**config.mk**
```make
export PLATFORM = asap7
export DESIGN_NAME = yutorina_bus_arbiter
export DESIGN_NICKNAME = d
export VERILOG_FILES = /design/src/rtl/yutorina_bus_arbiter_pkg.sv /design/src/rtl/yutorina_rr_pick.sv /design/src/rtl/yutorina_bus_arbiter.sv
export SDC_FILE = /design/constraint.sdc
export NUM_CORES = 1
export LEC_CHECK = 0
export BUFFER_PORTS_ARGS = -buffer_cell BUFx4_ASAP7_75t_R
export CORE_MARGIN = 3
export CORE_UTILIZATION = 47
export CORNER = TC
export DETAILED_ROUTE_END_ITERATION = 8
export PLACE_DENSITY = 0.95
export SYNTH_ARGS = -nofsm -noshare
export SYNTH_HDL_FRONTEND = slang
export SYNTH_SLANG_ARGS = --single-unit
```
**constraint.sdc**
```tcl
# times in ps, capacitances in fF
create_clock -name clk_i -period 580 [get_ports clk_i]
set_input_delay 116 -clock clk_i [delete_from_list [all_inputs] [get_ports clk_i]]
set_output_delay 116 -clock clk_i [all_outputs]
set_load 2 [all_outputs]
```
**src/rtl/yutorina_bus_arbiter_pkg.sv**
```systemverilog
// Shared types and constants for the yutorina four-master bus arbiter.
// Master count and owner encoding are fixed here; the arbiter and picker import them.
package yutorina_bus_arbiter_pkg;

   localparam int unsigned NumM    = 4;
   localparam int unsigned OwnerW  = 2;
   localparam int unsigned TenureW = 8;

   localparam logic [OwnerW-1:0] ResetOwner     = 2'd0;
   // Last owner starts at the highest index so master 0 wins the first arbitration.
   localparam logic [OwnerW-1:0] ResetLastOwner = 2'd3;

   typedef enum logic [0:0] {
      StIdle,
      StBusy
   } arb_state_e;

   function automatic logic [TenureW-1:0] tenure_sat_inc(input logic [TenureW-1:0] val);
      return (&val) ? val : val + 1'b1;
   endfunction

endpackage

```
**src/rtl/yutorina_rr_pick.sv**
```systemverilog
// Combinational 4-way round-robin picker: scans base+1, base+2, base+3, base+4 (mod 4)
// and returns the first requester as one-hot, index and a valid flag.
module yutorina_rr_pick
   import yutorina_bus_arbiter_pkg::*;
(
   input  logic [NumM-1:0]   req_i,
   input  logic [OwnerW-1:0] base_i,
   output logic [NumM-1:0]   grant_o,
   output logic [OwnerW-1:0] idx_o,
   output logic              valid_o
);

   logic [OwnerW-1:0] cand;
   logic              found;

   always_comb begin
      grant_o = '0;
      idx_o   = '0;
      found   = 1'b0;
      cand    = '0;
      // Offset NumM wraps back to base itself, so the base gets lowest priority.
      for (int unsigned i = 1; i <= NumM; i++) begin
         cand = base_i + OwnerW'(i);
         if (!found && req_i[cand]) begin
            found          = 1'b1;
            idx_o          = cand;
            grant_o[cand]  = 1'b1;
         end
      end
      valid_o = found;
   end

endmodule

```
**src/rtl/yutorina_bus_arbiter.sv**
```systemverilog
// Round-robin arbiter for four bus masters with a tenure limit, plus the shared-bus mux
// that forwards the granted master's strobe, direction, address and write data.
module yutorina_bus_arbiter
   import yutorina_bus_arbiter_pkg::*;
#(
   parameter int unsigned NUM_M      = NumM,
   parameter int unsigned ADDR_W     = 30,
   parameter int unsigned DATA_W     = 32,
   parameter int unsigned MAX_TENURE = 16
) (
   input  logic                     clk_i,
   input  logic                     rst_i,
   input  logic [NUM_M-1:0]         m_req_i,
   output logic [NUM_M-1:0]         m_grant_o,
   input  logic [NUM_M-1:0]         m_as_i,
   input  logic [NUM_M-1:0]         m_rw_i,
   input  logic [NUM_M*ADDR_W-1:0]  m_addr_i,
   input  logic [NUM_M*DATA_W-1:0]  m_wr_data_i,
   output logic                     s_as_o,
   output logic                     s_rw_o,
   output logic [ADDR_W-1:0]        s_addr_o,
   output logic [DATA_W-1:0]        s_wr_data_o,
   output logic [OwnerW-1:0]        owner_o,
   output logic                     busy_o
);

   localparam bit TenureEn = (MAX_TENURE != 0);
   localparam logic [TenureW-1:0] TenureLimit =
      TenureW'((MAX_TENURE == 0) ? 0 : MAX_TENURE - 1);

   arb_state_e         state_q, state_d;
   logic [OwnerW-1:0]  owner_q, owner_d;
   logic [OwnerW-1:0]  last_owner_q, last_owner_d;
   logic [TenureW-1:0] tenure_q, tenure_d;
   logic [NUM_M-1:0]   grant_q, grant_d;

   logic [OwnerW-1:0]  pick_base;
   logic [NUM_M-1:0]   pick_grant;
   logic [OwnerW-1:0]  pick_idx;
   logic               pick_valid;
   logic               others_pending;
   logic               tenure_expired;

   assign pick_base = (state_q == StIdle) ? last_owner_q : owner_q;

   yutorina_rr_pick u_rr_pick (
      .req_i   (m_req_i),
      .base_i  (pick_base),
      .grant_o (pick_grant),
      .idx_o   (pick_idx),
      .valid_o (pick_valid)
   );

   assign others_pending = |(m_req_i & ~grant_q);
   assign tenure_expired = TenureEn && (tenure_q == TenureLimit);

   always_comb begin
      state_d      = state_q;
      owner_d      = owner_q;
      last_owner_d = last_owner_q;
      tenure_d     = tenure_q;
      grant_d      = grant_q;
      unique case (state_q)
         StIdle: begin
            if (pick_valid) begin
               state_d      = StBusy;
               owner_d      = pick_idx;
               last_owner_d = pick_idx;
               tenure_d     = '0;
               grant_d      = pick_grant;
            end
         end
         StBusy: begin
            if (!m_req_i[owner_q]) begin
               if (pick_valid) begin
                  owner_d      = pick_idx;
                  last_owner_d = pick_idx;
                  tenure_d     = '0;
                  grant_d      = pick_grant;
               end else begin
                  state_d  = StIdle;
                  tenure_d = '0;
                  grant_d  = '0;
               end
            end else if (tenure_expired) begin
               // Picker scans from owner+1, so the still-requesting owner ranks last.
               if (others_pending) begin
                  owner_d      = pick_idx;
                  last_owner_d = pick_idx;
                  tenure_d     = '0;
                  grant_d      = pick_grant;
               end
            end else begin
               tenure_d = tenure_sat_inc(tenure_q);
            end
         end
         default: begin
            state_d = StIdle;
            grant_d = '0;
         end
      endcase
   end

   always_ff @(posedge clk_i or posedge rst_i) begin
      if (rst_i) begin
         state_q      <= StIdle;
         owner_q      <= ResetOwner;
         last_owner_q <= ResetLastOwner;
         tenure_q     <= '0;
         grant_q      <= '0;
      end else begin
         state_q      <= state_d;
         owner_q      <= owner_d;
         last_owner_q <= last_owner_d;
         tenure_q     <= tenure_d;
         grant_q      <= grant_d;
      end
   end

   assign m_grant_o = grant_q;
   assign owner_o   = owner_q;
   assign busy_o    = (state_q == StBusy);

   // Idle bus parks as a read of address 0 with the strobe low.
   always_comb begin
      s_as_o      = 1'b0;
      s_rw_o      = 1'b1;
      s_addr_o    = '0;
      s_wr_data_o = '0;
      if (state_q == StBusy) begin
         s_as_o      = m_as_i[owner_q];
         s_rw_o      = m_rw_i[owner_q];
         s_addr_o    = m_addr_i[owner_q*ADDR_W +: ADDR_W];
         s_wr_data_o = m_wr_data_i[owner_q*DATA_W +: DATA_W];
      end
   end

   a_grant_onehot: assert property (@(posedge clk_i) disable iff (rst_i)
      $onehot0(m_grant_o));
   a_busy_matches_grant: assert property (@(posedge clk_i) disable iff (rst_i)
      busy_o == (|m_grant_o));

endmodule

```
; ---- Yosys cells after proc, flatten, opt, wreduce, memory -nomap -nowiden
; Index checks and enable logic that the tools add are counted.
[totals]
reg_bits = 17
latch_bits = 0
mem_bits_rw = 0
mem_bits_ro = 0
inputBits = 262
out_inout_bits = 71
mem_count = 0
[classes]
add_sub_neg = 4
mul = 1
n_div = 0
magnitude_cmp = 9
eq_ne = 6
shift = 2
n_mux = 62
bitwise = 6
n_reduce_logical = 15
[op_table]
columns = cell, n
row1 = variable part select 128 x 8 -> 32 bit, 1
row2 = variable part select 120 x 8 -> 30 bit, 1
row3 = two-way mux 8 bit, 5
row4 = two-way mux 4 bit, 9
row5 = two-way mux 32 bit, 1
row6 = two-way mux 30 bit, 1
row7 = two-way mux 2 bit, 11
row8 = two-way mux 1 bit, 19
row9 = one-hot mux 8 bit (2 select lines), 1
row10 = less-than comparator 2 x 3 -> 1 bit (second input constant), 5
row11 = binary-select mux 1 bit (select 2 bit), 7
row12 = bitwise OR 4 bit, 3
row13 = adder 8 x 1 -> 8 bit (second input constant), 1
row14 = demux 1 bit (select 2 bit), 4
row15 = == test 8 x 4 -> 1 bit (second input constant), 1
row16 = >= comparator 2 x 1 -> 1 bit (second input constant), 4
row17 = != test 4 bit (second input constant), 2
row18 = one-hot mux 2 bit (2 select lines), 2
row19 = one-hot mux 4 bit (2 select lines), 1
row20 = AND reduction 8 bit, 1
row21 = logical AND 1 bit, 7
row22 = multiplier 2 x 4 -> 6 bit (second input constant), 1
row23 = != test 3 bit (second input constant), 2
row24 = AND reduction 3 bit, 2
row25 = 10 further kinds, 13

; ---- Longest topological paths before layout
; Gate-level depths: netlist of the first run.
[logic_depth]
depth_word = 18
depth_mapped = 8
depth_no_buf = 6

; ---- Cells and area by module
; A second synthesis of the first run with hierarchy kept.
[unflattened]
cells_unflattened = 569
area_unflattened_um2 = 57.358
[modules_own_cells]
columns = module, n_inst, cells_per_inst, area_each_um2
row1 = yutorina_bus_arbiter, 1, 536, 53.961
row2 = yutorina_rr_pick, 1, 33, 3.397

; ---- Worst setup path before layout of the first run
; OpenSTA, ideal clock, no wires.
[synth_path]
path_type = reg2out
from = reg owner_q[1] (netlist: owner_o[1])
to = out s_addr_o[0]
arrival_ps = 248.0
required_ps = 464.0
slack_ps = 216.0
stages_incl_launch_ff = 7
path_buffers = 3
cell_sequence = DFFASRHQNx1 > INVx1 > BUFx2 > BUFx2 > BUFx2 > AO21x1 > OA211x2
[synth_via]
elab_chain_len = 3
[synth_lines]
columns = item, line_no
row1 = start: declaration, yutorina_bus_arbiter.sv:32  ; logic [OwnerW-1:0] owner_q, owner_d;
row2 = start signal: assignment, yutorina_bus_arbiter.sv:107  ; owner_q <= ResetOwner;
row3 = start signal: assignment, yutorina_bus_arbiter.sv:113  ; owner_q <= owner_d;
row4 = multiplier 2 x 4 -> 6 bit, yutorina_bus_arbiter.sv:133  ; s_addr_o = m_addr_i[owner_q*ADDR_W +: ADDR_W];
row5 = variable part select 120 x 8 -> 30 bit, yutorina_bus_arbiter.sv:133
row6 = two-way mux 30 bit, yutorina_bus_arbiter.sv:130  ; if (state_q == StBusy) begin
row7 = end: declaration, yutorina_bus_arbiter.sv:21  ; output logic [ADDR_W-1:0] s_addr_o,
; Every way passes these cells.

; ---- Worst setup path after layout of the first run
[layout_path]
from = reg owner_q[1] (netlist: owner_o[1])
to = out s_addr_o[18]
; The elaborated chain is that of the path after synthesis.

==> results.py, run 1 <==
metrics = {
    "setup_path": {
        "critPathMaxStageDelay_ps": 74,
        "slowest_stage": "DFFASRHQNx1",
        "cp.required_ps": 464,
        "crit_path_end_kind": "output port",
        "path_buf_inv": 2,
        "cp.arrival_ps": 384,
        "crit_chain": "BUFx6f, AND2x2, AO21x1, OR2x2, OA211x2, BUFx4",
        "crit_type": "reg2out",
        "start_kind": "flip-flop",
        "crit_path_max_fanout": 129,
        "crit_family": "buffers and inverters",
    },
    "floorplan": {
        "die_area_um2": 288.3,
        "chipHeight_um": 16.98,
        "start_util": 0.4933,
        "ios": 333,
        "die_x_um": 16.98,
        "core-area_um2": 114.9,
        "rows": 39,
    },
    "timing": {
        "period_minus_slack_ps": 500.4,
        "finalSetupViolations": 0,
        "fin_worst_skew_ps": 3.121,
        "worst_pin_slew_ps": 220.5,
        "relSlewSlack": 0.3110,
        "final-hold-violation-count": 0,
        "max_clock_freq_ghz": 1.999,
        "fin_setup_tns_ps": 0,
        "rsz0062_at_grt": "no",
        "slew_violations": 0,
        "post-route-period-util": 0.8627,
    },
    "grt": {
        "grt_pass1_wl_um": 4041,
        "grt_max_degree": 130,
        "grt_overflow": 0,
        "track_usage": 0.1161,
        "grt_pass1_vias": 6271,
    },
    "clock_tree": {
        "cts_tree": "built",
        "root_buffer": "BUFx4",
        "cts.sinks": 17,
        "h-tree-depth": 1,
        "cts_setup_buffers": 0,
        "hold_buffers": 0,
        "clk_path_buf_depth": 2,
        "path_clk_slew_ps": 20,
        "clk_latency_ps": 51,
        "ctsResizeCount": 0,
        "numCtsBuffers": 3,
    },
    "run_status": {
        "status": "finished clean",
    },
    "routing": {
        "drt_iter0_drc": 216,
        "vias": 6849,
        "antenna_left": 0,
        "drc": 0,
        "viasPerCell": 7.187,
        "routed_wl_um": 2958,
        "dr.pass1.iters": 4,
        "routedWlPerCell_um": 3.104,
    },
    "synth": {
        "synth.avg_cell_area_um2": 0.09871,
        "synth-compound-area-share": 0.4328,
        "synth_comb_area_leader": "compound AO/OA/AOI/OAI gates",
        "syn-cell-area_um2": 56.66,
        "ys_async_sr_fraction": 1.000,
        "synth-simple-area-share": 0.3618,
        "synthXorXnorAreaFrac": 0,
        "synth_area_leaders": "AO21x1, AND2x2, OA211x2",
        "synth-adder-area-share": 0,
        "synth_seq_cells": 17,
        "ys_seq_area_frac": 0.1137,
        "ys_types": 28,
        "ys.flop_type": "DFFASRHQNx1",
        "synth_top_cells_by_count": "AO21x1, AND2x2, OA211x2, OR2x2, BUFx2",
        "synth_most_common_cell": "AO21x1",
        "ys.warnings.count": 1,
        "yosysTopAreaCell": "AO21x1",
        "syn_inst": 574,
        "synth_top_area_share": 0.2223,
    },
    "layout": {
        "diodes": 0,
        "design_area_um2": 90.60,
        "drive_gt1_frac": 0.7131,
        "nets": 1138,
        "area_delta_synth_final_pct": 59.91,
    },
    "place": {
        "place_area_um2": 90.09,
        "io_buffers": 332,
        "dpl.hpwl_um": 2536,
        "globalplace.congestion": 0.5669,
    },
    "power_and_ir_drop": {
        "powerDensity_nw_per_um2": 10280,
        "p_leak_nw": 84.22,
        "peakVddDrop_mv": 5.833,
        "design_power_total_mw": 0.9313,
    },
    "min_path": {
        "hold_path_class": "reg2reg",
    },
    "run": {
        "maxCapViolations": 0,
    },
}
[layer usage]
metal | track usage | up-vias | wire length (um)
M7 | 0 | - | 0
M6 | 0.001049 | 0 | 3
M5 | 0.08741 | 4 | 418
M4 | 0.1187 | 210 | 673
M3 | 0.1946 | 631 | 1117
M2 | 0.1824 | 3417 | 747
M1 | - | 2587 | -
[per-stage QoR]
stage | hold WS, ps | setup WS, ps | utilization | cells
final | 58.63 | 79.64 | 0.7888 | 953
after global routing | 61.02 | 82.63 | 0.7888 | 953
after CTS | 58.84 | 95.45 | 0.7888 | 953
after detailed placement | 59.47 | 153.7 | 0.7843 | 949
after global placement | 58.88 | 158.4 | 0.7843 | 949
after floorplan | 55.67 | 216.0 | - | 590
[sequential cells by signal, summed over array words and instances, names as in the netlist]
name / cells
m_grant_o: 4
owner_o: 2
last_owner_q: 2
tenure_q: 8
busy_o: 1
[kinds of logic (layout without fill, tap and decap cells)]
logic type      count (synthesis)  count (layout)
compound gates                245             245
simple gates                  231             231
buf+inv                        80             365
flops                          17              17
other cells                     1              17
[cell type report]
class / count / area (um2)
Timing Repair Buffer: 337 / 34.50
Tap cell: 78 / 2.274
Inverter: 24 / 1.108
Fill cell: 627 / 24.26
Tie cell: 17 / 0.7436
Multi-Input combinational cell: 476 / 45.02
Clock buffer: 4 / 0.5103
Sequential cell: 17 / 6.444
[power by group]
group          internal [mW]  switching, mW  total, mW
Sequential            0.0414        0.00891     0.0503
Combinational          0.502          0.352      0.854
Clock                 0.0165         0.0107     0.0273
Total                  0.560          0.371      0.931
[cell usage in the layout, fill, tap and decap left out, drive strengths merged]
master	count
DFFASRHQN	17
AO32	6
OR5	1
NOR2	9
OR4	5
TIEHI	17
AO21	145
AOI21	2
OAI22	3
NAND3	2
BUF	341
OR2	67
OA21	8
AO22	4
OA211	67
OR3	1
AO221	3
AND2	136
AND5	1
AND4	1
OAI21	6
INV	24
AOI22	1
AND3	3
NAND2	5
[path summary, 6_finish.rpt]
path                                                   from                          end  slack (ps)  depth (start not counted)
worst max-delay path                 owner_o[1]$_DFFE_PP0P_                 s_addr_o[18]          80                          6
worst min-delay path            last_owner_q[1]$_DFFE_PP1P_  last_owner_q[1]$_DFFE_PP1P_          59                          1
worst max register to register             busy_o$_DFF_PP0_      tenure_q[7]$_DFFE_PP0P_         151                          6
worst min register to register  last_owner_q[1]$_DFFE_PP1P_  last_owner_q[1]$_DFFE_PP1P_          59                          1
max in group asynchronous                             rst_i  last_owner_q[0]$_DFFE_PP1P_         408                          2
min in group asynchronous                             rst_i      tenure_q[5]$_DFFE_PP0P_         105                          2
Power figures use the tool's default switching activity.
==> run 2: changes to the inputs <==
--- a/config.mk
+++ b/config.mk
@@ -11,6 +11,7 @@
 export CORNER = TC
 export DETAILED_ROUTE_END_ITERATION = 8
 export PLACE_DENSITY = 0.95
+export RECOVER_POWER = 25
 export SYNTH_ARGS = -nofsm -noshare
 export SYNTH_HDL_FRONTEND = slang
 export SYNTH_SLANG_ARGS = --single-unit
==> run 2 against run 1 <==
  * Sequential share of layout area about the same
  * Maximum frequency unchanged
  * Critical endpoint unchanged
  * Largest power group unchanged
  * Count of clock-buffer cells in the layout unchanged
  * Via count unchanged
  * Critical path type unchanged
==> results.py, run 2 (same netlist as run 1, synthesis figures left out) <==
metrics = {
    "clock_tree": {
        "h-tree-depth": 1,
        "numCtsBuffers": 3,
        "path_clk_slew_ps": 20,
        "cts.sinks": 17,
        "clk_latency_ps": 51,
        "ctsResizeCount": 0,
        "cts_setup_buffers": 0,
        "clk_path_buf_depth": 2,
        "hold_buffers": 0,
        "root_buffer": "BUFx4",
        "cts_tree": "built",
    },
    "floorplan": {
        "core-area_um2": 114.9,
        "chipHeight_um": 16.98,
        "ios": 333,
        "start_util": 0.4933,
        "die_x_um": 16.98,
        "rows": 39,
        "die_area_um2": 288.3,
    },
    "routing": {
        "drt_iter0_drc": 216,
        "routed_wl_um": 2958,
        "viasPerCell": 7.187,
        "highest_layer": "M6",
        "routedWlPerCell_um": 3.104,
        "drc": 0,
        "route.m4.wl_um": 673,
        "antenna_left": 0,
        "wl_m2_um": 747,
        "dr.pass1.iters": 4,
        "vias": 6849,
        "wl_m3_um": 1117,
    },
    "timing": {
        "fin_worst_skew_ps": 3.121,
        "slew_violations": 0,
        "whs_ps": 58.63,
        "rsz0062_at_grt": "no",
        "period_minus_slack_ps": 500.4,
        "max_clock_freq_ghz": 1.999,
        "post-route-period-util": 0.8627,
        "finalSetupViolations": 0,
        "fin_setup_tns_ps": 0,
        "relSlewSlack": 0.3110,
        "worst_pin_slew_ps": 220.5,
        "final-hold-violation-count": 0,
    },
    "place": {
        "io_buffers": 332,
        "dpl.hpwl_um": 2536,
        "globalplace.congestion": 0.5669,
    },
    "setup_path": {
        "endpoint": "s_addr_o[18]",
        "crit_chain": "BUFx6f, AND2x2, AO21x1, OR2x2, OA211x2, BUFx4",
        "critPathMaxStageDelay_ps": 74,
        "ff2ff_setup_slack_ps": 151,
        "crit_start": "owner_o[1]$_DFFE_PP0P_",
        "timing.rr.end": "tenure_q[7]$_DFFE_PP0P_",
        "start_kind": "flip-flop",
        "crit_path_max_fanout": 129,
        "crit_path_end_kind": "output port",
        "rr_worst_depth": 6,
        "path_buf_inv": 2,
        "slowest_stage": "DFFASRHQNx1",
        "crit-reg2reg-launch": "busy_o$_DFF_PP0_",
        "crit_family": "buffers and inverters",
        "crit_type": "reg2out",
        "cp.arrival_ps": 384,
        "cp.required_ps": 464,
        "cp.depth": 6,
    },
    "layout": {
        "nFillCells": 629,
        "layout_commonest_cell": "BUFx4",
        "nets": 1138,
        "diodes": 0,
        "multiInputGateArea_um2": 45.01,
        "layout_common_cells": "BUFx4, AO21x1, AND2x2",
        "drive_gt1_frac": 0.7109,
        "seqCellArea_um2": 6.444,
        "largest-register": "tenure_q",
        "area_delta_synth_final_pct": 59.86,
        "largest_reg_flops": 8,
    },
    "run_status": {
        "status": "finished clean",
    },
    "run": {
        "maxCapViolations": 0,
    },
    "grt": {
        "grt_overflow": 0,
        "track_usage": 0.1161,
        "grt_max_degree": 130,
        "grt_pass1_vias": 6271,
        "grt_pass1_wl_um": 4041,
    },
    "min_path": {
        "hold_path_class": "reg2reg",
    },
    "power_and_ir_drop": {
        "peakVddDrop_mv": 5.836,
        "powerDensity_nw_per_um2": 10280,
        "p_leak_nw": 84.15,
    },
}
run 2: cell types whose count changed in the layout (fill, tap and decap cells not counted):
cell and change:
AO21x1 +1, AO21x2 -1, INVx2 -1, INVx1 +1
run 2: routing by layer:
layer  GRT usage  vias up
M4        0.1187      210
M3        0.1946      631
M2        0.1824     3417
M7             0        -
M5       0.08741        4
M6      0.001049        0
M1             -     2587
run 2: worst register-to-register path: cells and delay by family, from the launching register on:
| family | cells | stage delay, ps |
|---|---|---|
| flops | 1 | 88 |
| simple gates | 3 | 152 |
| compound gates | 2 | 72 |
| buf+inv | 1 | 100 |
run 2: through the flow:
step	setup slack (ps)	utilization	power [mW]	instances	cell area (um2)
after floorplan	216.0	-	0.6534	590	57.36
after global placement	158.4	0.7843	0.8963	949	90.09
after detailed placement	153.7	0.7843	0.9059	949	90.09
after CTS	95.45	0.7888	0.9343	953	90.60
after global routing	82.63	0.7885	0.9690	953	90.57
final	79.64	0.7885	0.9314	953	90.57
run 2: how the worst min path moves through the flow:
stage	from	to	slack [ps]	cells after the start
detailed placement	last_owner_q[1]$_DFFE_PP1P_	last_owner_q[1]$_DFFE_PP1P_	59	1
floorplan	last_owner_q[1]$_DFFE_PP1P_	last_owner_q[1]$_DFFE_PP1P_	56	1
CTS	last_owner_q[1]$_DFFE_PP1P_	last_owner_q[1]$_DFFE_PP1P_	59	1
finish	last_owner_q[1]$_DFFE_PP1P_	last_owner_q[1]$_DFFE_PP1P_	59	1
global placement	last_owner_q[1]$_DFFE_PP1P_	last_owner_q[1]$_DFFE_PP1P_	59	1
global route	last_owner_q[1]$_DFFE_PP1P_	last_owner_q[1]$_DFFE_PP1P_	61	1
run 2: area by class of cell:
type,count,area share
repair buffers,337,0.3809
clock buffers,4,0.005634
well taps,78,0.02511
tie cells,17,0.008210
multi-input cells,476,0.4969
flip-flops and latches,17,0.07115
inverters,24,0.01207
run 2: power by group:
| part | switching, mW | internal [mW] |
|---|---|---|
| registers | 0.00867 | 0.0414 |
| logic | 0.352 | 0.502 |
| clock network | 0.0107 | 0.0165 |
| total | 0.371 | 0.560 |
==> run 3: changes to the inputs <==
--- a/config.mk
+++ b/config.mk
@@ -12,6 +12,7 @@
 export DETAILED_ROUTE_END_ITERATION = 8
 export PLACE_DENSITY = 0.95
 export RECOVER_POWER = 25
+export REMOVE_ABC_BUFFERS = 1
 export SYNTH_ARGS = -nofsm -noshare
 export SYNTH_HDL_FRONTEND = slang
 export SYNTH_SLANG_ARGS = --single-unit
==> run 3 against run 2 <==
  * Sequential cell count is the same
  * Maximum frequency shrank 3.4%
  * Routed wire length shrank 0.44%
  * Register-to-register slack lost 3 ps
  * Hold slack gained 0.60 ps
  * Largest cell class unchanged
  * Largest power group unchanged
==> results.py, run 3 (same netlist as run 1, synthesis figures left out) <==
metrics = {
    "setup_path": {
        "crit_path_end_kind": "output port",
        "cp.required_ps": 464,
        "cp.arrival_ps": 402,
        "path_buf_inv": 2,
        "crit_chain": "BUFx6f, AND2x2, AO21x1, OR2x2, OA211x2, BUFx4",
        "critPathMaxStageDelay_ps": 73,
        "crit_family": "simple AND/OR/NAND/NOR gates",
        "start_kind": "flip-flop",
        "slowest_stage": "DFFASRHQNx1",
        "crit_type": "reg2out",
        "crit_path_max_fanout": 129,
    },
    "clock_tree": {
        "cts.sinks": 17,
        "cts_setup_buffers": 0,
        "h-tree-depth": 1,
        "clk_path_buf_depth": 2,
        "root_buffer": "BUFx4",
        "ctsResizeCount": 0,
        "hold_buffers": 0,
        "path_clk_slew_ps": 20,
        "numCtsBuffers": 3,
        "cts_tree": "built",
        "clk_latency_ps": 51,
    },
    "timing": {
        "final-hold-violation-count": 0,
        "relSlewSlack": 0.2627,
        "period_minus_slack_ps": 518.2,
        "fin_worst_skew_ps": 2.812,
        "finalSetupViolations": 0,
        "worst_slack_ps": 61.78,
        "worst_pin_slew_ps": 235.9,
        "slew_violations": 0,
        "max_clock_freq_ghz": 1.930,
        "rsz0062_at_grt": "no",
        "post-route-period-util": 0.8935,
    },
    "routing": {
        "drt_iter0_drc": 295,
        "viasPerCell": 7.195,
        "routedWlPerCell_um": 3.090,
        "dr.pass1.iters": 4,
        "routed_wl_um": 2945,
        "vias": 6857,
        "antenna_left": 0,
        "drc": 0,
    },
    "floorplan": {
        "rows": 39,
        "die_area_um2": 288.3,
        "start_util": 0.4933,
        "core-area_um2": 114.9,
        "ios": 333,
        "die_x_um": 16.98,
        "chipHeight_um": 16.98,
    },
    "place": {
        "place_area_um2": 90.03,
        "io_buffers": 332,
        "globalplace.congestion": 0.6176,
        "dpl.hpwl_um": 2568,
        "dp_slack_ps": 162.4,
    },
    "layout": {
        "design_area_um2": 90.38,
        "drive_gt1_frac": 0.7109,
        "layout_common_cells": "BUFx4, AO21x1, AND2x2",
        "layout_commonest_cell": "BUFx4",
        "nFillCells": 595,
        "area_delta_synth_final_pct": 59.52,
        "largest_reg_flops": 8,
        "nets": 1138,
        "largest-register": "tenure_q",
        "diodes": 0,
    },
    "min_path": {
        "hold_path_class": "reg2reg",
    },
    "power_and_ir_drop": {
        "powerDensity_nw_per_um2": 10300,
        "peakVddDrop_mv": 8.315,
        "p_leak_nw": 83.80,
        "design_power_total_mw": 0.9306,
    },
    "run_status": {
        "status": "finished clean",
    },
    "grt": {
        "grt_pass1_wl_um": 4104,
        "grt_pass1_vias": 6605,
        "grt_max_degree": 130,
        "grt_overflow": 0,
        "track_usage": 0.1184,
    },
    "run": {
        "maxCapViolations": 0,
    },
}
==> run 3: cell types whose count changed in the layout (fill, tap and decap cells not counted) <==
cell	delta
BUFx10	-1
BUFx6f	-1
BUFx3	+1
BUFx2	+1
==> run 3: metrics by stage <==
step                hold slack (ps)  cells    util  TNS [ps]
finish                        59.22    953  0.7869         0
global route                  62.04    953  0.7869         0
CTS                           59.10    953  0.7871         0
detailed placement            59.37    949  0.7838         0
global placement              58.60    949  0.7838         0
floorplan                     55.68    534       -    -37402
==> run 3: layout make-up <==
cell class / count / area, um2 / area share
tie cells: 17 / 0.7436 / 0.008227
clock buffers: 4 / 0.3791 / 0.004194
repair buffers: 337 / 34.44 / 0.3810
multi-input cells: 476 / 45.01 / 0.4980
inverters: 24 / 1.094 / 0.01210
flip-flops and latches: 17 / 6.444 / 0.07130
well taps: 78 / 2.274 / 0.02517
==> run 3: layer usage <==
| layer | vias up | track usage | routed length [um] |
|---|---|---|---|
| M1 | 2587 | - | - |
| M2 | 3410 | 0.1831 | 719 |
| M3 | 677 | 0.1796 | 1058 |
| M4 | 181 | 0.1334 | 721 |
| M5 | 2 | 0.1060 | 445 |
| M6 | 0 | 0 | 0 |
| M7 | - | 0 | 0 |
==> run 3: final timing paths <==
| path | startpoint | endpoint | slack, ps | cells after the start |
|---|---|---|---|---|
| worst min register to register | m_grant_o[2]$_DFFE_PP0P_ | m_grant_o[2]$_DFFE_PP0P_ | 59 | 1 |
| min in group asynchronous | rst_i | tenure_q[0]$_DFFE_PP0P_ | 107 | 2 |
| max in group asynchronous | rst_i | last_owner_q[0]$_DFFE_PP1P_ | 406 | 2 |
| worst max register to register | owner_o[1]$_DFFE_PP0P_ | tenure_q[1]$_DFFE_PP0P_ | 148 | 7 |
| worst min-delay path | m_grant_o[2]$_DFFE_PP0P_ | m_grant_o[2]$_DFFE_PP0P_ | 59 | 1 |
| worst max-delay path | owner_o[1]$_DFFE_PP0P_ | s_addr_o[16] | 62 | 6 |
==> run 3: power breakdown <==
group | internal (mW) | switching (mW)
sequential | 0.0414 | 0.00883
clock | 0.0111 | 0.0109
combinational | 0.505 | 0.354
